This run uses the IHP SG13G2 PDK with a modified .lib file. The gates' delay, capacitance and power values were changed, so the results differ from those of the original IHP SG13G2. The other PDK files (.lef, .gds, wire RC) are unchanged.

### src/rtl/alu_pkg.sv
// alu_pkg: ALU op codes, ALUOp encodings and R-type funct codes shared by the ALU and its issue stage
package alu_pkg;

    localparam logic [3:0] ALU_AND = 4'b0000;
    localparam logic [3:0] ALU_OR  = 4'b0001;
    localparam logic [3:0] ALU_ADD = 4'b0010;
    localparam logic [3:0] ALU_SUB = 4'b0110;
    localparam logic [3:0] ALU_SLT = 4'b0111;
    localparam logic [3:0] ALU_NOR = 4'b1100;

    localparam logic [1:0] ALUOP_ADD   = 2'b00;
    localparam logic [1:0] ALUOP_SUB   = 2'b01;
    localparam logic [1:0] ALUOP_RTYPE = 2'b10;
    localparam logic [1:0] ALUOP_SLTI  = 2'b11;

    localparam logic [5:0] FUNCT_ADD = 6'b100000;
    localparam logic [5:0] FUNCT_SUB = 6'b100010;
    localparam logic [5:0] FUNCT_AND = 6'b100100;
    localparam logic [5:0] FUNCT_OR  = 6'b100101;
    localparam logic [5:0] FUNCT_SLT = 6'b101010;
    localparam logic [5:0] FUNCT_NOR = 6'b100111;

endpackage

### src/rtl/alu_issue_stage_fwd_mux.sv
// fwd_mux: picks the newest value of one source register from EX/MEM, MEM/WB or the register file
//   i_idx                              source register index
//   i_rf_data                          register-file read data
//   i_exmem_we/_rd/_data               EX/MEM write-back (takes priority, it is newer)
//   i_memwb_we/_rd/_data               MEM/WB write-back
//   o_data                             forwarded operand
module fwd_mux #(
    parameter int WIDTH = 32,
    parameter int REGW  = 5
) (
    input  logic [REGW-1:0]  i_idx,
    input  logic [WIDTH-1:0] i_rf_data,
    input  logic             i_exmem_we,
    input  logic [REGW-1:0]  i_exmem_rd,
    input  logic [WIDTH-1:0] i_exmem_data,
    input  logic             i_memwb_we,
    input  logic [REGW-1:0]  i_memwb_rd,
    input  logic [WIDTH-1:0] i_memwb_data,
    output logic [WIDTH-1:0] o_data
);

    // Register 0 is hard-wired to zero, so a pending write to it is never forwarded
    logic w_hit_exmem, w_hit_memwb;

    assign w_hit_exmem = i_exmem_we && i_exmem_rd != '0 && i_exmem_rd == i_idx;
    assign w_hit_memwb = i_memwb_we && i_memwb_rd != '0 && i_memwb_rd == i_idx;
    assign o_data      = w_hit_exmem ? i_exmem_data : w_hit_memwb ? i_memwb_data : i_rf_data;

endmodule

### src/rtl/alu_issue_stage.sv
// alu_issue_stage: ID/EX stage that decodes the ALU op, forwards operands and holds them in a one-entry valid/ready register
//   clk, reset                         clock, asynchronous active-high reset
//   in_valid/in_ready                  decode handshake
//   alu_op_in, funct                   ALUOp class and R-type function field
//   use_imm, imm                       select sign-extended immediate for i1
//   rs, rt, rs_data, rt_data           source indices and register-file data
//   exmem_*/memwb_*                    downstream write-backs used for forwarding
//   flush                              squash held and incoming instruction
//   out_valid/out_ready                execute handshake
//   i0, i1, op, illegal                registered ALU inputs and decode error flag
module alu_issue_stage
    import alu_pkg::*;
#(
    parameter int WIDTH = 32,
    parameter int REGW  = 5
) (
    input  logic             clk,
    input  logic             reset,
    input  logic             in_valid,
    output logic             in_ready,
    input  logic [1:0]       alu_op_in,
    input  logic [5:0]       funct,
    input  logic             use_imm,
    input  logic [15:0]      imm,
    input  logic [REGW-1:0]  rs,
    input  logic [REGW-1:0]  rt,
    input  logic [WIDTH-1:0] rs_data,
    input  logic [WIDTH-1:0] rt_data,
    input  logic             exmem_we,
    input  logic             memwb_we,
    input  logic [REGW-1:0]  exmem_rd,
    input  logic [REGW-1:0]  memwb_rd,
    input  logic [WIDTH-1:0] exmem_data,
    input  logic [WIDTH-1:0] memwb_data,
    input  logic             flush,
    output logic             out_valid,
    input  logic             out_ready,
    output logic [WIDTH-1:0] i0,
    output logic [WIDTH-1:0] i1,
    output logic [3:0]       op,
    output logic             illegal
);

    logic             r_out_valid;
    logic [WIDTH-1:0] r_i0, r_i1;
    logic [3:0]       r_op;
    logic             r_illegal;

    logic             w_capture;
    logic [WIDTH-1:0] w_fwd_a, w_fwd_b, w_i1;
    logic [3:0]       w_funct_op, w_op;
    logic             w_funct_ok, w_illegal;

    fwd_mux #(.WIDTH(WIDTH), .REGW(REGW)) u_fwd_a (
        .i_idx(rs), .i_rf_data(rs_data),
        .i_exmem_we(exmem_we), .i_exmem_rd(exmem_rd), .i_exmem_data(exmem_data),
        .i_memwb_we(memwb_we), .i_memwb_rd(memwb_rd), .i_memwb_data(memwb_data),
        .o_data(w_fwd_a)
    );

    fwd_mux #(.WIDTH(WIDTH), .REGW(REGW)) u_fwd_b (
        .i_idx(rt), .i_rf_data(rt_data),
        .i_exmem_we(exmem_we), .i_exmem_rd(exmem_rd), .i_exmem_data(exmem_data),
        .i_memwb_we(memwb_we), .i_memwb_rd(memwb_rd), .i_memwb_data(memwb_data),
        .o_data(w_fwd_b)
    );

    assign w_funct_op = funct == FUNCT_ADD ? ALU_ADD :
                        funct == FUNCT_SUB ? ALU_SUB :
                        funct == FUNCT_AND ? ALU_AND :
                        funct == FUNCT_OR  ? ALU_OR  :
                        funct == FUNCT_SLT ? ALU_SLT :
                        funct == FUNCT_NOR ? ALU_NOR : ALU_ADD;
    assign w_funct_ok = funct inside {FUNCT_ADD, FUNCT_SUB, FUNCT_AND, FUNCT_OR, FUNCT_SLT, FUNCT_NOR};
    assign w_op       = alu_op_in == ALUOP_ADD  ? ALU_ADD :
                        alu_op_in == ALUOP_SUB  ? ALU_SUB :
                        alu_op_in == ALUOP_SLTI ? ALU_SLT : w_funct_op;
    assign w_illegal  = alu_op_in == ALUOP_RTYPE && !w_funct_ok;
    assign w_i1       = use_imm ? {{(WIDTH-16){imm[15]}}, imm} : w_fwd_b;

    // Single entry without skid: accept only when empty or being drained this cycle
    assign in_ready  = !r_out_valid || out_ready;
    assign w_capture = in_valid && in_ready && !flush;

    always_ff @(posedge clk or posedge reset) begin
        if (reset) begin
            r_out_valid <= 1'b0;
            r_i0        <= '0;
            r_i1        <= '0;
            r_op        <= ALU_ADD;
            r_illegal   <= 1'b0;
        end else begin
            r_out_valid <= flush ? 1'b0 : w_capture ? 1'b1 : out_ready ? 1'b0 : r_out_valid;
            if (w_capture) begin
                r_i0      <= w_fwd_a;
                r_i1      <= w_i1;
                r_op      <= w_op;
                r_illegal <= w_illegal;
            end
        end
    end

    assign out_valid = r_out_valid;
    assign i0        = r_i0;
    assign i1        = r_i1;
    assign op        = r_op;
    assign illegal   = r_illegal;

endmodule

### config.mk
export PLATFORM = ihp-sg13g2
export DESIGN_NAME = alu_issue_stage
export DESIGN_NICKNAME = d
export VERILOG_FILES = /design/src/rtl/alu_pkg.sv /design/src/rtl/alu_issue_stage_fwd_mux.sv /design/src/rtl/alu_issue_stage.sv
export SDC_FILE = /design/constraint.sdc
export NUM_CORES = 1
export LEC_CHECK = 0
export BUFFER_PORTS_ARGS = -buffer_cell sg13g2_buf_2
export CORE_ASPECT_RATIO = 1.75
export CORE_MARGIN = 25
export CORE_UTILIZATION = 53
export DETAILED_ROUTE_END_ITERATION = 12
export LIB_FILES = /design/modified/sg13g2_stdcell_typ_1p20V_25C.lib
export PLACE_DENSITY = 0.95
export SLEW_MARGIN = 20
export SYNTH_ARGS = -nofsm -noshare
export SYNTH_HDL_FRONTEND = slang
export SYNTH_SLANG_ARGS = --single-unit
### constraint.sdc
create_clock -name clk -period 6.3 [get_ports clk]
set_clock_uncertainty 0.15 [all_clocks]
set_input_delay 0.63 -clock clk [delete_from_list [all_inputs] [get_ports clk]]
set_output_delay 0.63 -clock clk [all_outputs]
set_load 0.05 [all_outputs]
### ihp-sg13g2_excerpts/config.mk
# Excerpt of ihp-sg13g2/config.mk
# A value set with ?= is a default, which the design's own settings replace.
export DONT_USE_CELLS += \
sg13g2_lgcp_1 \
sg13g2_sighold \
sg13g2_slgcp_1 \
sg13g2_dfrbp_2
export CORE_MARGIN ?= 17.5
export PLACE_DENSITY ?= 0.65
export MIN_ROUTING_LAYER    ?= Metal2
export MAX_ROUTING_LAYER    ?= Metal5
### ihp-sg13g2_excerpts/tech.lef
# Excerpt of ihp-sg13g2/lef/sg13g2_tech.lef
LAYER Metal1
  TYPE ROUTING ;
  DIRECTION HORIZONTAL ;
  PITCH 0.42 ;
  WIDTH 0.16 ;
END Metal1
LAYER Metal2
  TYPE ROUTING ;
  DIRECTION VERTICAL ;
  PITCH 0.48 ;
  WIDTH 0.20 ;
END Metal2
LAYER Metal3
  TYPE ROUTING ;
  DIRECTION HORIZONTAL ;
  PITCH 0.42 ;
  WIDTH 0.20 ;
END Metal3
LAYER Metal4
  TYPE ROUTING ;
  DIRECTION VERTICAL ;
  PITCH 0.48 ;
  WIDTH 0.20 ;
END Metal4
LAYER Metal5
  TYPE ROUTING ;
  DIRECTION HORIZONTAL ;
  PITCH 0.42 ;
  WIDTH 0.20 ;
END Metal5
# Excerpt of ihp-sg13g2/lef/sg13g2_stdcell.lef
SITE CoreSite
  CLASS CORE ;
  SIZE 0.48 BY 3.78 ;
END CoreSite
### ihp-sg13g2_excerpts/setRC.tcl
# Excerpt of ihp-sg13g2/setRC.tcl
# kohm/um and pF/um, for estimates until the routed wires are extracted.
set_layer_rc -layer Metal2 -resistance 2.53519E-03 -capacitance 1.69121E-04
set_layer_rc -layer Metal3 -resistance 1.54329E-03 -capacitance 1.82832E-04
set_layer_rc -layer Metal4 -resistance 6.31424E-04 -capacitance 1.66454E-04
set_layer_rc -layer Metal5 -resistance 6.84051E-04 -capacitance 8.57431E-05
set_wire_rc -signal -resistance 2.07259E-03 -capacitance 1.73072E-04
set_wire_rc -clock -resistance 2.48603E-03 -capacitance 1.44812E-04
### ihp-sg13g2_excerpts/modified/cells.lib
/* modified .lib (not the original values) */
/* An excerpt, not the whole library; the values are the modified ones that the flow read. Cells:
   for some kinds of gate, the type with the most instances after synthesis of the first run. Some
   cells of the worst setup path after synthesis of the first run are included. Delay tables are
   given for some arcs of that path, cut to the rows and columns near its slews and loads. Where
   several tables fit an arc's edges, the slowest sets its delay; tables that set no delay on this
   path are left out. The other tables are samples, cut to their first index points. Other cells,
   attributes and tables are omitted. */
/* /design/modified/sg13g2_stdcell_typ_1p20V_25C.lib (modified) */
library (sg13g2_stdcell_typ_1p20V_25C) {
  delay_model : table_lookup;
  capacitive_load_unit (1,pf);
  leakage_power_unit : "1pW";
  time_unit : "1ns";
  voltage_unit : "1V";
  input_threshold_pct_fall : 50;
  input_threshold_pct_rise : 50;
  nom_voltage : 1.2;
  output_threshold_pct_fall : 50;
  output_threshold_pct_rise : 50;
  slew_lower_threshold_pct_fall : 20;
  slew_lower_threshold_pct_rise : 20;
  slew_upper_threshold_pct_fall : 80;
  slew_upper_threshold_pct_rise : 80;
  power_lut_template (POWER_7x7ds1) {
    variable_1 : input_transition_time;
    variable_2 : total_output_net_capacitance;
  }
  lu_table_template (TIMING_DELAY_7x7ds1) {
    variable_1 : input_net_transition;
    variable_2 : total_output_net_capacitance;
  }
  power_lut_template (passive_POWER_7x1ds1) {
    variable_1 : input_transition_time;
  }
  cell (sg13g2_a221oi_1) {
    area : 14.5152;
    cell_leakage_power : 132.599;
    pin (Y) {
      direction : "output";
      function : "!((A1*A2)+(B1*B2)+C1)";
      timing () {
        related_pin : "A2";
        timing_sense : negative_unate;
        timing_type : combinational;
        when : "(A1 * B1 * !B2 * !C1)";
        cell_rise (TIMING_DELAY_7x7ds1) {
          index_1 ("0.0186, 0.0966");
          index_2 ("0.001, 0.0234");
          values ( \
            "0.125738, 0.337376", \
            "0.157821, 0.370791" \
          );
        }
      }
      internal_power () {
        related_pin : "C1";
        rise_power (POWER_7x7ds1) {
          index_1 ("0.0186, 0.0966, 0.174");
          index_2 ("0.001, 0.0234, 0.039");
          values ( \
            "0.00459082, 0.00497574, 0.00497702", \
            "0.00441432, 0.00468134, 0.00472395", \
            "0.00458013, 0.00468744, 0.00465065" \
          );
        }
      }
    }
    pin (A1) {
      direction : "input";
      capacitance : 0.00243257;
    }
    pin (A2) {
      direction : "input";
      capacitance : 0.00246203;
    }
    pin (B1) {
      direction : "input";
      capacitance : 0.00239811;
    }
    pin (B2) {
      direction : "input";
      capacitance : 0.00247688;
    }
    pin (C1) {
      direction : "input";
      capacitance : 0.00234184;
    }
  }
  cell (sg13g2_and3_1) {
    area : 12.7008;
    cell_leakage_power : 108.53;
    pin (X) {
      direction : "output";
      function : "(A*B*C)";
      timing () {
        related_pin : "A";
        timing_sense : positive_unate;
        timing_type : combinational;
        cell_rise (TIMING_DELAY_7x7ds1) {
          index_1 ("0.0186, 0.0966, 0.174");
          index_2 ("0.001, 0.0234");
          values ( \
            "0.136649, 0.251572", \
            "0.184984, 0.300683", \
            "0.22017, 0.338203" \
          );
        }
      }
    }
    pin (A) {
      direction : "input";
      capacitance : 0.00243429;
    }
    pin (B) {
      direction : "input";
      capacitance : 0.00241383;
    }
    pin (C) {
      direction : "input";
      capacitance : 0.00242158;
    }
  }
  cell (sg13g2_buf_1) {
    area : 7.2576;
    cell_leakage_power : 172.095;
    pin (X) {
      direction : "output";
      function : "A";
    }
    pin (A) {
      direction : "input";
      capacitance : 0.00233129;
    }
  }
  cell (sg13g2_buf_4) {
    area : 14.5152;
    pin (X) {
      direction : "output";
      function : "A";
      timing () {
        related_pin : "A";
        timing_sense : positive_unate;
        timing_type : combinational;
        cell_rise (TIMING_DELAY_7x7ds1) {
          index_1 ("0.0186, 0.0966, 0.174");
          index_2 ("0.001, 0.0936, 0.156");
          values ( \
            "0.077949, 0.161119, 0.209543", \
            "0.123818, 0.208289, 0.256462", \
            "0.156276, 0.243467, 0.291454" \
          );
        }
      }
    }
    pin (A) {
      direction : "input";
      capacitance : 0.00381321;
    }
  }
  cell (sg13g2_dfrbpq_1) {
    area : 48.9888;
    cell_leakage_power : 648.355;
    pin (Q) {
      direction : "output";
      function : "IQ";
      timing () {
        related_pin : "CLK";
        timing_sense : non_unate;
        timing_type : rising_edge;
        cell_rise (TIMING_DELAY_7x7ds1) {
          index_1 ("0.0186, 0.0966");
          index_2 ("0.001, 0.0234");
          values ( \
            "0.129739, 0.183891", \
            "0.160923, 0.215553" \
          );
        }
      }
    }
    pin (CLK) {
      direction : "input";
      capacitance : 0.00276968;
      internal_power () {
        rise_power (passive_POWER_7x1ds1) {
          index_1 ("0.0186, 0.0966");
          values ( \
            "0.0122619, 0.0118332" \
          );
        }
      }
    }
    pin (D) {
      direction : "input";
      capacitance : 0.00141962;
    }
    pin (RESET_B) {
      direction : "input";
      capacitance : 0.00508666;
    }
    ff (IQ,IQN) {
      clear : "RESET_B'";
      clocked_on : "CLK";
      next_state : "D";
    }
  }
  cell (sg13g2_inv_1) {
    area : 5.4432;
    cell_leakage_power : 70.5636;
    pin (Y) {
      direction : "output";
      function : "!(A)";
    }
    pin (A) {
      direction : "input";
      capacitance : 0.00312552;
    }
  }
  cell (sg13g2_inv_2) {
    area : 7.2576;
    pin (Y) {
      direction : "output";
      function : "!(A)";
      timing () {
        related_pin : "A";
        timing_sense : negative_unate;
        timing_type : combinational;
        cell_fall (TIMING_DELAY_7x7ds1) {
          index_1 ("0.0966, 0.174");
          index_2 ("0.0468, 0.078");
          values ( \
            "0.160631, 0.212405", \
            "0.20713, 0.267988" \
          );
        }
      }
    }
    pin (A) {
      direction : "input";
      capacitance : 0.00618562;
    }
  }
  cell (sg13g2_mux2_1) {
    area : 18.144;
    cell_leakage_power : 216.778;
    pin (X) {
      direction : "output";
      function : "(!S*A0)+(S*A1)";
      timing () {
        related_pin : "A0";
        timing_sense : positive_unate;
        timing_type : combinational;
        cell_rise (TIMING_DELAY_7x7ds1) {
          index_1 ("0.0186, 0.0966");
          index_2 ("0.001, 0.0234, 0.039");
          values ( \
            "0.0777625, 0.147273, 0.190965", \
            "0.112718, 0.182556, 0.226343" \
          );
        }
      }
    }
    pin (A0) {
      direction : "input";
      capacitance : 0.00233566;
    }
    pin (A1) {
      direction : "input";
      capacitance : 0.00242307;
    }
    pin (S) {
      direction : "input";
      capacitance : 0.00424226;
    }
  }
  cell (sg13g2_nand2_1) {
    area : 7.2576;
    cell_leakage_power : 61.7467;
    pin (Y) {
      direction : "output";
      function : "!(A*B)";
    }
    pin (A) {
      direction : "input";
      capacitance : 0.00242418;
    }
    pin (B) {
      direction : "input";
      capacitance : 0.00250162;
    }
  }
  cell (sg13g2_nand3b_1) {
    area : 12.7008;
    pin (Y) {
      direction : "output";
      function : "!(!A_N*B*C)";
      timing () {
        related_pin : "B";
        timing_sense : negative_unate;
        timing_type : combinational;
        cell_rise (TIMING_DELAY_7x7ds1) {
          index_1 ("0.0186, 0.0966, 0.174");
          index_2 ("0.001, 0.0234");
          values ( \
            "0.0236329, 0.0755286", \
            "0.0462001, 0.110655", \
            "0.0585532, 0.138927" \
          );
        }
      }
    }
    pin (A_N) {
      direction : "input";
      capacitance : 0.00186695;
    }
    pin (B) {
      direction : "input";
      capacitance : 0.0024974;
    }
    pin (C) {
      direction : "input";
      capacitance : 0.00251147;
    }
  }
  cell (sg13g2_nor2b_1) {
    area : 9.072;
    pin (Y) {
      direction : "output";
      function : "!(A+!B_N)";
      timing () {
        related_pin : "B_N";
        timing_sense : positive_unate;
        timing_type : combinational;
        cell_fall (TIMING_DELAY_7x7ds1) {
          index_1 ("0.0186, 0.0966");
          index_2 ("0.001, 0.0234, 0.039");
          values ( \
            "0.076018, 0.145666, 0.19081", \
            "0.119098, 0.190269, 0.235514" \
          );
        }
      }
    }
    pin (A) {
      direction : "input";
      capacitance : 0.00242649;
    }
    pin (B_N) {
      direction : "input";
      capacitance : 0.00188072;
    }
  }
  cell (sg13g2_nor4_2) {
    area : 21.7728;
    cell_leakage_power : 171.6;
    pin (Y) {
      direction : "output";
      function : "!(A+B+C+D)";
    }
    pin (A) {
      direction : "input";
      capacitance : 0.00477987;
    }
    pin (B) {
      direction : "input";
      capacitance : 0.00474524;
    }
    pin (C) {
      direction : "input";
      capacitance : 0.00470781;
    }
    pin (D) {
      direction : "input";
      capacitance : 0.0045932;
    }
  }
  cell (sg13g2_o21ai_1) {
    area : 9.072;
    cell_leakage_power : 203.89;
    pin (Y) {
      direction : "output";
      function : "!((A1+A2)*B1)";
      timing () {
        related_pin : "A1";
        timing_sense : negative_unate;
        timing_type : combinational;
        cell_rise (TIMING_DELAY_7x7ds1) {
          index_1 ("0.0186, 0.0966, 0.174");
          index_2 ("0.001, 0.0234, 0.039");
          values ( \
            "0.0608258, 0.203501, 0.301195", \
            "0.086767, 0.232989, 0.330942", \
            "0.103634, 0.258226, 0.356537" \
          );
        }
      }
      internal_power () {
        related_pin : "B1";
        rise_power (POWER_7x7ds1) {
          index_1 ("0.0186, 0.0966");
          index_2 ("0.001, 0.0234, 0.039");
          values ( \
            "0.00191602, 0.00249704, 0.00248842", \
            "0.0017425, 0.00223001, 0.0022741" \
          );
        }
      }
    }
    pin (A1) {
      direction : "input";
      capacitance : 0.00323669;
    }
    pin (A2) {
      direction : "input";
      capacitance : 0.00320698;
    }
    pin (B1) {
      direction : "input";
      capacitance : 0.00308124;
    }
  }
  cell (sg13g2_or2_1) {
    area : 9.072;
    cell_leakage_power : 176.938;
    pin (X) {
      direction : "output";
      function : "(A+B)";
      timing () {
        related_pin : "A";
        timing_sense : positive_unate;
        timing_type : combinational;
        cell_rise (TIMING_DELAY_7x7ds1) {
          index_1 ("0.0186, 0.0966, 0.174");
          index_2 ("0.001, 0.0234");
          values ( \
            "0.045657, 0.0990962", \
            "0.0757596, 0.129623", \
            "0.0951726, 0.14974" \
          );
        }
      }
    }
    pin (A) {
      direction : "input";
      capacitance : 0.00259219;
    }
    pin (B) {
      direction : "input";
      capacitance : 0.00241198;
    }
  }
  cell (sg13g2_xor2_1) {
    area : 14.5152;
    cell_leakage_power : 214.388;
    pin (X) {
      direction : "output";
      function : "(A^B)";
      timing () {
        related_pin : "A";
        timing_sense : non_unate;
        timing_type : combinational;
        cell_rise (TIMING_DELAY_7x7ds1) {
          index_1 ("0.0186, 0.0966, 0.174");
          index_2 ("0.001, 0.0234");
          values ( \
            "0.046981, 0.152534", \
            "0.0698717, 0.179014", \
            "0.08388, 0.201304" \
          );
        }
      }
    }
    pin (A) {
      direction : "input";
      capacitance : 0.00459622;
    }
    pin (B) {
      direction : "input";
      capacitance : 0.00410849;
    }
  }
}
The following results are with the modified .lib, not the original.
-- After elaboration in Yosys (flattened, before gate mapping)
Index checks and enable logic that the tools add are counted.
- bits in registers: 70
- input port bits: 180
- output and inout port bits: 71
- logic and storage cells: 53
- eq/ne operators: 13
- muxes and demuxes: 17
- reduce and logical (&&, ||, !) cells: 18
- operator list (cell ; number):
    32-bit two-way mux ; 5
    6-bit == test, second input constant ; 6
    4-bit two-way mux ; 9
    5-bit == test ; 4
    5-bit nonzero test ; 2
    1-bit logical AND ; 9
    6-bit nonzero test ; 1
    2-bit == test, second input constant ; 2
    1-bit zero test ; 3
    1-bit two-way mux ; 3
    3-bit nonzero test ; 1
    2-bit by 1-bit == test with 1-bit output, second input constant ; 1
    2-bit zero test ; 1
    1-bit logical OR ; 1

-- Logic depth before layout (Yosys ltp)
Gate-level depths: netlist of the first run.
- word-level depth: 10
- gate-level depth with buffers: 9
- mapped depth without buffers: 6

-- Modules after synthesis
A second synthesis of the first run with hierarchy kept.
- cells, all modules: 452
- area, all modules: 8905.1 µm²
- modules (own cells, without submodules) (module ; times used ; cells an instance ; area an instance (µm²) ; seq. area each (µm²)):
    alu_issue_stage ; 1 ; 270 ; 5599.2 ; 3429.2
    fwd_mux ; 2 ; 91 ; 1652.9 ; 0.0

-- Worst setup path before layout of the first run
No wires, ideal clock.
- path kind: input -> register
- start: in out_ready
- end: reg r_i1[15], in the netlist i1[15]
- library setup time: 0.116 ns
- arrival: 1.538 ns
- data required time: 6.034 ns
- slack: 4.496 ns
- stages: 9
- path buffers: 3
- cell sequence: nor2b_2 inv_2 nand3b_1 buf_4 a21oi_1 nor2b_1 buf_2 buf_8 a221oi_1
- word-level cells in the longest chain between the ends: 3
- RTL lines (item ; RTL line ; RTL):
    from (decl) ; alu_issue_stage.sv:37 ; input logic out_ready,
    1-bit logical OR ; alu_issue_stage.sv:82 ; assign in_ready = !r_out_valid || out_ready;
    via in_ready ; alu_issue_stage.sv:20 ; output logic in_ready,
    1-bit logical AND (2 in a row) ; alu_issue_stage.sv:83 ; assign w_capture = in_valid && in_ready && !flush;
    to (signal assigned) ; alu_issue_stage.sv:96 ; r_i1 <= w_i1;
    to (decl) ; alu_issue_stage.sv:45 ; logic [WIDTH-1:0] r_i0, r_i1;
The timed path passes the listed nets, and every way through them passes these cells.
A chain may end at the register's enable or synchronous reset.

-- Worst setup path after layout of the first run
- start: in in_valid
- end: reg r_i1[14], in the netlist i1[14]
- word-level cells in the longest chain between the ends: 2
- RTL lines (item ; RTL line ; RTL):
    from (decl) ; alu_issue_stage.sv:19 ; input logic in_valid,
    1-bit logical AND (2 in a row) ; alu_issue_stage.sv:83 ;
No other way between the ends.

-- Cells and area after synthesis of the first run, for the excerpt's cell types
- instances and area (cell type ; number ; total area (µm²)):
    o21ai_1 ; 103 ; 934.4
    dfrbpq_1 ; 70 ; 3429.2
    a221oi_1 ; 65 ; 943.5
    nand2_1 ; 42 ; 304.8
    and3_1 ; 39 ; 495.3
    inv_1 ; 32 ; 174.2
    buf_1 ; 30 ; 217.7
    nand3b_1 ; 12 ; 152.4
    xor2_1 ; 11 ; 159.7
    buf_4 ; 6 ; 87.1
    nor4_2 ; 3 ; 65.3
    nor2b_1 ; 3 ; 27.2
    or2_1 ; 3 ; 27.2
    mux2_1 ; 1 ; 18.1
    inv_2 ; 1 ; 7.3
    types not in the excerpt (14) ; 127 ; 1317.8
    total ; 548 ; 8361.3

-- Slew, load and delay along the worst setup path after synthesis of the first run
No wires, ideal clock.
- path kind: input -> register
- arrival at the input port: 0.6300 ns
- arcs (cell type ; arc ; edges ; input slew (ns) ; load (pF) ; arc delay (ns) ; output arrival (ns)):
    nor2b_2 ; A -> Y ; fall -> rise ; 0.0000 ; 0.0135 ; 0.0801 ; 0.7101
    inv_2 ; A -> Y ; rise -> fall ; 0.0981 ; 0.0549 ; 0.1750 ; 0.8850
    nand3b_1 ; B -> Y ; fall -> rise ; 0.1363 ; 0.0040 ; 0.0622 ; 0.9472
    buf_4 ; A -> X ; rise -> rise ; 0.0464 ; 0.0193 ; 0.1108 ; 1.0581
    a21oi_1 ; B1 -> Y ; rise -> fall ; 0.0413 ; 0.0042 ; 0.0394 ; 1.0975
    nor2b_1 ; B_N -> Y ; fall -> fall ; 0.0505 ; 0.0026 ; 0.0988 ; 1.1963
    buf_2 ; A -> X ; fall -> fall ; 0.0305 ; 0.0256 ; 0.1097 ; 1.3060
    buf_8 ; A -> X ; fall -> fall ; 0.0568 ; 0.0242 ; 0.0984 ; 1.4045
    a221oi_1 ; A2 -> Y ; fall -> rise ; 0.0285 ; 0.0014 ; 0.1337 ; 1.5382
- arrival: 1.5382 ns
- data required time: 6.0337 ns
- slack: 4.4956 ns

The following results are with the modified .lib, not the original.
==> results of run 1 <==
worst min-delay path by stage:
stage                      start      to  cells after the start  slack [ns]
after CTS                  i0[4]   i0[4]                      2        0.09
after floorplan            op[1]   op[1]                      2        0.13
after global placement     i0[7]   i0[7]                      2        0.07
after detailed placement   i0[3]   i0[3]                      2        0.08
after global routing      i0[29]  i0[29]                      2        0.09
final                     i0[29]  i0[29]                      2        0.09
cells in the final DEF, fill, tap and decap left out, drive strengths merged, types with 5 or more instances in the layout:
cell    synthesis  routed
a221oi         65      65
nand3           5       5
o21ai         103     103
nand2          42      42
and3           39      39
and2           37      37
inv            33      43
xnor2           6       6
xor2           11      11
buf            61     341
dfrbpq         70      70
a22oi          33      33
a21oi           5       5
nand3b         12      12
cell type report:
type,instances,share of cell area
clock buffer,17,0.0658
clock inverter,10,0.00478
inverter,33,0.0159
multi-input combinational,384,0.367
sequential,70,0.301
timing repair buffer,324,0.246
routing by layer:
layer   vias to the layer above  GRT usage  part of all wire
Metal1                     2649          -                 -
Metal3                      594      0.175              0.39
Metal2                     2841      0.358              0.48
Metal5                        -          0            0.0063
Metal4                       16     0.0120              0.12
power groups by stage:
stage          clock network, mW  registers (mW)  logic [mW]
2_1_floorplan                  0           0.899      0.0973
3_3_place_gp                   0           0.785       0.351
3_5_place_dp                   0           0.787       0.362
4_1_cts                    0.611           0.783       0.364
5_1_grt                    0.629           0.788       0.384
6_report                   0.607           0.784       0.367
cell usage after synthesis (11+ instances only):
library cell,count
o21ai_1,103
buf_1,30
a22oi_1,33
xor2_1,11
and3_1,39
dfrbpq_1,70
a221oi_1,65
and2_1,37
inv_1,32
nand2_1,42
buf_2,22
nand3b_1,12
through the flow:
stage,power [mW],instance area (um^2)
3_5_place_dp,1.15,10600
6_report,1.76,11400
5_1_grt,1.80,11400
2_1_floorplan,0.997,8360
4_1_cts,1.76,11400
3_3_place_gp,1.14,10600
critical path: stages:
cell and delay, ns:
buf_2 0.06, inv_1 0.07, nor3_1 0.50, buf_1 0.32, buf_1 0.18, buf_1 0.16, buf_1 0.23, buf_1 0.23
nand3b_1 0.11, o21ai_1 0.05, a221oi_1 0.06
logic make-up (layout without fill, tap and decap cells):
kind of cell,Yosys count,after routing
simple gates,160,160
xor+xnor,17,17
flops,70,70
compound gates,206,206
buf+inv,94,384
mux,1,1
sequential cells by signal (all words and copies together) (netlist names):
name       count
i0            32
i1            32
op             4
illegal        1
out_valid      1
==> results.sh, run 1 <==
export IMPL_outcome="finished, violations left"
export IMPL_violations="fanout limit"
export IMPL_finalHoldViolCount=0
export IMPL_synth_compound_area_frac=0.273
export IMPL_drv_fanout=1
export IMPL_cts_setup_buffers=0
export IMPL_end_kind="register"
export IMPL_fp_dieArea_mm2=0.0313
export IMPL_final_util=0.745
export IMPL_cap_violations=0
export IMPL_synthSimpleGateAreaFrac=0.195
export IMPL_crit_type="in -> reg"
export IMPL_htreeDepth=4
export IMPL_metal2_length_mm=15.1
export IMPL_num_vias=6100
export IMPL_coreArea_mm2=0.0153
export IMPL_fillers=680
export IMPL_p_int_mw=1.33
export IMPL_grt_antenna_before_repair=0
export IMPL_ioPinCount=251
export IMPL_r2r_slack_ns=3.93
export IMPL_synth_seq_area_share=0.410
export IMPL_switchingPower_uw=426
export IMPL_finalWorstSetupSlack_ns=3.75
export IMPL_crit_start="in_valid"
export IMPL_seqCellArea_mm2=0.00343
export IMPL_crit_arrival_ns=2.62
export IMPL_ctsResizeCount=0
export IMPL_synthCells=548
export IMPL_whs_ns=0.0863
export IMPL_post_route_min_period_ns=2.55
export IMPL_cts_buffer_depth=2
export IMPL_clkTransAtPathRegs_ns=0.03
export IMPL_clock_sinks=70
export IMPL_cts_hold_buf=0
export IMPL_synth_xor_area_frac=0.0295
export IMPL_place_gp_congestion=0.611
export IMPL_die_x_um=145
export IMPL_r2r_start="out_valid"
export IMPL_grt_pass1_wl_mm=44.4
export IMPL_dp_hpwl_mm=25.8
export IMPL_clock_fmax_mhz=391
export IMPL_crit_fanout=8
export IMPL_r2r_cells=10
export IMPL_track_usage=0.131
export IMPL_ant_nets=0
export IMPL_drt_pass1_iterations=5
export IMPL_swShare=0.242
export IMPL_setup_tns_ns=0
export IMPL_slew_limit_headroom=0.767
export IMPL_start_util=0.547
export IMPL_grt_pass1_vias=5447
export IMPL_power_density_mw_per_mm2=154
export IMPL_diodes=0
export IMPL_ys_warn_count=1
export IMPL_die_y_um=216
export IMPL_cts_buffers=17
export IMPL_tritoncts="done"
export IMPL_rsz0062_at_grt="false"
export IMPL_wl_metal4_mm=3.66
export IMPL_synth_seq_cells=70
export IMPL_yosys_top_cells_area="dfrbpq_1, a221oi_1, o21ai_1"
export IMPL_wirelength_mm=31.3
export IMPL_gr_total_overflow=0
export IMPL_max_slew_worst_pin_slew_ns=0.583
export IMPL_syn_nets=728
export IMPL_placedCellCount=811
export IMPL_cts_root_buf="buf_8"
export IMPL_syn_area_mm2=0.00836
export IMPL_pwr_share_seq=0.446
export IMPL_fin_nets=1010
export IMPL_tap_cell_count=0
export IMPL_power_leakage_nw=354
export IMPL_synth_top_area_share=0.410
export IMPL_timing_rr_end="i1[14]"
export IMPL_hold_class="reg -> reg"
export IMPL_clkLatencyLatePin_ns=0.33
export IMPL_avgRoutedWirePerCell_um=37.3
export IMPL_setup_viol=0
export IMPL_viasPerCell=7.28
export IMPL_vdd_drop_max_v=0.00172
export IMPL_drt_iter0_markers=675
export IMPL_stdcell_count=838
export IMPL_synth_ff_type="dfrbpq_1"
export IMPL_critPathRequiredTime_ns=6.37
export IMPL_drc=0
export IMPL_io_buffer_count=250
export IMPL_endpoint="i1[14]"
export IMPL_yosysTopAreaCell="dfrbpq_1"
export IMPL_muxShareOfSynthArea=0.00217
export IMPL_pre_cts_slack_ns=3.46
export IMPL_drive_above_1_share=0.327
export IMPL_syn2layout_area_growth_pct=36.3
export IMPL_slew_viol_final=0
export IMPL_pwr_share_clk=0.345
export IMPL_period_share=0.405
export IMPL_startpoint_type="primary input"
export IMPL_comb_power_share=0.209
export IMPL_grt_max_degree=17
export IMPL_multi_input_area_mm2=0.00418
export IMPL_synth_area_per_cell_um2=15.3
export IMPL_wl_metal3_mm=12.3
export IMPL_row_count=43
export IMPL_synth_comb_area_leader="compound AO/OA/AOI/OAI gates"
export IMPL_ys_types=29
No activity file was read; power rests on OpenSTA's default activity.
==> run 2: changes to the inputs <==
Settings changed: ABC_AREA set to 1, CORE_UTILIZATION 53 to 46, PLACE_DENSITY 0.95 to 0.86.
Clock period 6.3 ns to 2.28 ns, I/O delays scaled along.
The following results are with the modified .lib, not the original.
==> results.sh, run 2 <==
export IMPL_rsz0062_at_grt="false"
export IMPL_synth_top_area_share=0.361
export IMPL_slowest_stage="dlygate4sd3_1"
export IMPL_ioPinCount=251
export IMPL_ys_types=21
export IMPL_drv_fanout=1
export IMPL_hold_class="in -> reg"
export IMPL_fp_dieArea_mm2=0.0381
export IMPL_clock_sinks=70
export IMPL_yosysTopAreaCell="dfrbpq_1"
export IMPL_fin_nets=1345
export IMPL_whs_ns=0.00736
export IMPL_syn2layout_area_growth_pct=46.0
export IMPL_max_slew_worst_pin_slew_ns=0.323
export IMPL_cts_buffer_depth=2
export IMPL_tritoncts="done"
export IMPL_setup_tns_ns=0
export IMPL_finalHoldViolCount=0
export IMPL_track_usage=0.119
export IMPL_cts_root_buf="buf_8"
export IMPL_path_depth=10
export IMPL_dp_hpwl_mm=26.5
export IMPL_comb_power_share=0.228
export IMPL_viasPerCell=5.86
export IMPL_drt_pass1_iterations=4
export IMPL_fillers=989
export IMPL_synth_seq_area_share=0.361
export IMPL_synth_seq_cells=70
export IMPL_critPathRequiredTime_ns=2.37
export IMPL_layout_commonest_cell="buf_2"
export IMPL_ant_nets=0
export IMPL_drt_iter0_markers=511
export IMPL_ctsResizeCount=0
export IMPL_gr_total_overflow=0
export IMPL_p_int_mw=3.78
export IMPL_drive_above_1_share=0.239
export IMPL_ys_warn_count=1
export IMPL_crit_path_max_incr_delay_ns=0.42
export IMPL_synth_top_cells_by_count="nand2_1, nand3_1, inv_1"
export IMPL_tap_cell_count=0
export IMPL_start_util=0.475
export IMPL_crit_family="buffers and inverters"
export IMPL_pwr_share_clk=0.339
export IMPL_endpoint="i0[25]"
export IMPL_hold_start="rs_data[13]"
export IMPL_yosys_top_cells_area="dfrbpq_1, nand3_1, nand2_1"
export IMPL_startpoint_type="primary input"
export IMPL_grt_max_degree=17
export IMPL_grt_pass1_vias=6715
export IMPL_crit_fanout=8
export IMPL_slew_limit_headroom=0.871
export IMPL_place_gp_congestion=0.604
export IMPL_synth_ff_type="dfrbpq_1"
export IMPL_violations="fanout limit"
export IMPL_syn_area_mm2=0.00950
export IMPL_power_density_mw_per_mm2=358
export IMPL_coreArea_mm2=0.0200
export IMPL_avgRoutedWirePerCell_um=29.2
export IMPL_htreeDepth=4
export IMPL_synth_most_common_cell="nand2_1"
export IMPL_multi_input_area_mm2=0.00477
export IMPL_final_util=0.693
export IMPL_die_y_um=240
export IMPL_crit_type="in -> reg"
export IMPL_clkLatencyLatePin_ns=0.33
export IMPL_drc=0
export IMPL_grt_pass1_wl_mm=50.2
export IMPL_crit_arrival_ns=2.09
export IMPL_slew_viol_final=0
export IMPL_p_total_mw=4.96
export IMPL_layout_common_cells="buf_2, nand2_1, nand3_1"
export IMPL_outcome="finished, violations left"
export IMPL_syn_nets=956
export IMPL_setup_viol=0
export IMPL_switchingPower_mw=1.18
export IMPL_cts_setup_buffers=0
export IMPL_period_share=0.878
export IMPL_vdd_drop_max_v=0.00660
export IMPL_wirelength_mm=34.3
export IMPL_swShare=0.239
export IMPL_synthCells=776
export IMPL_cp_cell_sequence="dlygate4sd3_1 > buf_2 > nor2_1 > nand2_1 > inv_2 > buf_1 > buf_1 > o21ai_1 > o21ai_1 > dlygate4sd3_1"
export IMPL_num_vias=6873
export IMPL_stdcell_count=1173
export IMPL_io_buffer_count=250
export IMPL_critPathBufInv=6
export IMPL_post_route_min_period_ns=2.00
export IMPL_r2r_slack_ns=0.47
export IMPL_clock_fmax_mhz=500
export IMPL_clkTransAtPathRegs_ns=0.03
export IMPL_crit_start="flush"
export IMPL_synth_area_per_cell_um2=12.2
export IMPL_r2r_start="out_valid"
export IMPL_diodes=0
export IMPL_end_kind="register"
export IMPL_grt_antenna_before_repair=0
export IMPL_pwr_share_seq=0.433
export IMPL_cap_violations=0
export IMPL_die_x_um=159
export IMPL_cts_buffers=17
export IMPL_timing_rr_end="i0[12]"
export IMPL_power_leakage_nw=504
export IMPL_seqCellArea_mm2=0.00343
export IMPL_row_count=49
export IMPL_placedCellCount=1064
export IMPL_r2r_cells=8
-- run 2: cell count changes after synthesis, moves of 26 or more --
| cell | change |
|---|---|
| nand3_1 | +156 |
| nand2_1 | +136 |
| a221oi_1 | -65 |
| inv_1 | +61 |
| and3_1 | -39 |
| and2_1 | -37 |
| a22oi_1 | -33 |
| nor2_1 | +28 |
| nand2b_1 | +26 |
-- run 2: worst register-to-register path, stage by stage, from the launching register on --
cell and delay, ns:
dfrbpq_1 0.15, nand2b_1 0.07, nand2_1 0.14, buf_1 0.19
buf_1 0.22, buf_1 0.24, nand2_1 0.09, o21ai_1 0.04
dlygate4sd3_1 0.41
-- run 2: worst min path at each step --
| stage | to | depth (start not counted) |
|---|---|---|
| finish | i0[13] | 5 |
| CTS | i1[27] | 5 |
| global route | i0[13] | 5 |
| global placement | i1[13] | 2 |
| detailed placement | i1[1] | 2 |
| floorplan | op[1] | 2 |
-- run 2: timing repair --
item / in CTS / in global routing
hold buffers: 82 / 0
hold endpoints to repair: 66 / 0
endpoints found under the setup margin: 0 / 0
-- run 2: power groups by stage --
stage	Sequential (mW)	Clock, mW	Combinational (mW)
after floorplan	2.46	0	0.292
after global placement	2.15	0	0.980
after detailed placement	2.15	0	0.994
after CTS	2.14	1.69	1.12
after global routing	2.16	1.76	1.21
final	2.15	1.68	1.13
-- run 2: area by class of cell --
cell class / count / share of cell area
multi-input combinational: 548 / 0.344
timing repair buffer: 430 / 0.312
sequential: 70 / 0.247
clock buffer: 17 / 0.0540
inverter: 98 / 0.0394
clock inverter: 10 / 0.00392
-- run 2: stage by stage --
| step | worst slack (ns) | instance area [um^2] |
|---|---|---|
| after global routing | 0.184 | 13900 |
| after global placement | 0.571 | 11700 |
| after floorplan | 0.122 | 9500 |
| after detailed placement | 0.506 | 11700 |
| after CTS | 0.294 | 13900 |
| final | 0.279 | 13900 |
-- run 2: cell families (layout without fill, tap and decap cells) --
| logic type | count (synthesis) | count (layout) | share of synthesized area |
|---|---|---|---|
| AND/OR/NAND/NOR | 417 | 417 | 0.363 |
| buffers and inverters | 158 | 555 | 0.137 |
| AO/OA/AOI/OAI | 112 | 112 | 0.110 |
| flip-flops | 70 | 70 | 0.361 |
| XOR/XNOR | 19 | 19 | 0.0290 |
-- run 2: per-layer routing --
layer   wire (um)  track usage  vias up
Metal1          -            -     3329
Metal2      17500        0.313     3172
Metal3      14300        0.173      368
Metal4       2460      0.00961        4
Metal5         51            0        -
==> run 3: changes to the inputs <==
Settings changed: CELL_PAD_IN_SITES_DETAIL_PLACEMENT set to 1, CELL_PAD_IN_SITES_GLOBAL_PLACEMENT set to 1, CORE_UTILIZATION 46 to 33.
The following results are with the modified .lib, not the original.
==> results.sh, run 3 (same netlist as run 2, synthesis figures left out) <==
export IMPL_cts_buffers=17
export IMPL_grt_pass1_vias=7074
export IMPL_violations="fanout limit"
export IMPL_rsz0062_at_grt="false"
export IMPL_period_share=0.923
export IMPL_grt_antenna_before_repair=0
export IMPL_critPathRequiredTime_ns=2.37
export IMPL_power_density_mw_per_mm2=357
export IMPL_max_slew_worst_pin_slew_ns=0.292
export IMPL_p_total_mw=5.10
export IMPL_metal2_length_mm=21.6
export IMPL_finalHoldViolCount=0
export IMPL_crit_fanout=8
export IMPL_layout_common_cells="buf_2, nand2_1, nand3_1"
export IMPL_comb_power_share=0.238
export IMPL_startpoint_type="primary input"
export IMPL_final_util=0.511
export IMPL_crit_type="in -> reg"
export IMPL_clock_sinks=70
export IMPL_wl_metal3_mm=14.9
export IMPL_slew_limit_headroom=0.884
export IMPL_drc=0
export IMPL_highest_layer="Metal5"
export IMPL_hold_class="in -> reg"
export IMPL_setup_viol=0
export IMPL_ctsResizeCount=0
export IMPL_fp_dieArea_mm2=0.0489
export IMPL_grt_pass1_wl_mm=56.3
export IMPL_clock_fmax_mhz=475
export IMPL_swShare=0.248
export IMPL_drt_iter0_markers=645
export IMPL_wl_metal4_mm=2.60
export IMPL_row_count=58
export IMPL_diodes=0
export IMPL_ant_nets=0
export IMPL_switchingPower_mw=1.27
export IMPL_tritoncts="done"
export IMPL_place_gp_congestion=0.569
export IMPL_drv_fanout=1
export IMPL_post_route_min_period_ns=2.11
export IMPL_pwr_share_seq=0.422
export IMPL_vdd_drop_max_v=0.0215
export IMPL_cts_buffer_depth=2
export IMPL_syn2layout_area_growth_pct=50.6
export IMPL_p_int_mw=3.83
export IMPL_outcome="finished, violations left"
export IMPL_drive_above_1_share=0.239
export IMPL_cts_setup_buffers=0
export IMPL_grt_max_degree=17
export IMPL_tap_cell_count=0
export IMPL_wirelength_mm=39.2
export IMPL_viasPerCell=5.83
export IMPL_ioPinCount=251
export IMPL_dp_hpwl_mm=29.4
export IMPL_start_util=0.339
export IMPL_slew_viol_final=0
export IMPL_clkTransAtPathRegs_ns=0.03
export IMPL_gr_total_overflow=0
export IMPL_layout_commonest_cell="buf_2"
export IMPL_num_vias=6973
export IMPL_clkLatencyLatePin_ns=0.35
export IMPL_coreArea_mm2=0.0280
export IMPL_crit_arrival_ns=2.19
export IMPL_power_leakage_nw=775
export IMPL_setup_tns_ns=0
export IMPL_cts_root_buf="buf_8"
export IMPL_avgRoutedWirePerCell_um=32.7
export IMPL_end_kind="register"
export IMPL_fin_nets=1368
export IMPL_htreeDepth=4
export IMPL_pwr_share_clk=0.340
export IMPL_drt_pass1_iterations=5
export IMPL_die_x_um=178
export IMPL_io_buffer_count=250
export IMPL_die_y_um=274
export IMPL_track_usage=0.106
export IMPL_cap_violations=0
## run 3: changes by cell type in the layout (fill, tap and decap cells not counted), sizes merged
cell | previous run | this run
dlygate4sd3 | 82 | 106
buf | 365 | 364
## run 3: what timing repair did
item | CTS | global route
endpoints found under the hold margin | 64 | 9
hold buffers | 92 | 14
endpoints found under the setup margin | 0 | 0
## run 3: cell type report
class                      instances  area, um^2
sequential                        70        3430
clock inverter                    10        54.4
timing repair buffer             453        4760
fill                            2108       13700
clock buffer                      17         749
multi-input combinational        548        4770
inverter                          98         546
## run 3: final timing paths
| kind | start | to | slack (ns) | depth (start not counted) |
|---|---|---|---|---|
| worst min register to register | i0[15] | i0[15] | 0.09 | 2 |
| worst min-delay path | rs_data[7] | i0[7] | 0.01 | 5 |
| min in group asynchronous | reset | out_valid | 0.14 | 2 |
| worst max register to register | out_valid | i0[11] | 0.37 | 8 |
| max in group asynchronous | reset | i1[19] | 1.25 | 4 |
| worst max-delay path | flush | i0[11] | 0.17 | 10 |
## run 3: through the flow
step	setup slack [ns]	hold slack, ns	area [um^2]	std cells
after detailed placement	0.499	0.0794	11800	1063
after floorplan	0.122	0.0696	9500	776
after global routing	0.0412	-0.00411	14300	1196
after CTS	0.253	0.000201	14100	1182
final	0.175	0.0142	14300	1196
after global placement	0.522	0.0746	11800	1063
## run 3: power by group through the flow
stage          logic [mW]  clock network (mW)  registers [mW]
6_report             1.21                1.74            2.15
5_1_grt              1.29                1.82            2.16
4_1_cts              1.17                1.75            2.14
3_5_place_dp         1.01                   0            2.16
3_3_place_gp        0.994                   0            2.16
2_1_floorplan       0.292                   0            2.46
## run 3: metal layers
metal,track usage,up-vias
Metal5,0,-
Metal4,0.0125,3
Metal3,0.142,284
Metal2,0.285,3316
Metal1,-,3370
## run 3: critical path, stage by stage
cell and delay [ns]:
dlygate4sd3_1 0.40, buf_2 0.09, nor2_1 0.08, nand2_1 0.19, buf_1 0.20, buf_1 0.21, buf_1 0.21, nand2_1 0.08
o21ai_1 0.07, dlygate4sd3_1 0.43
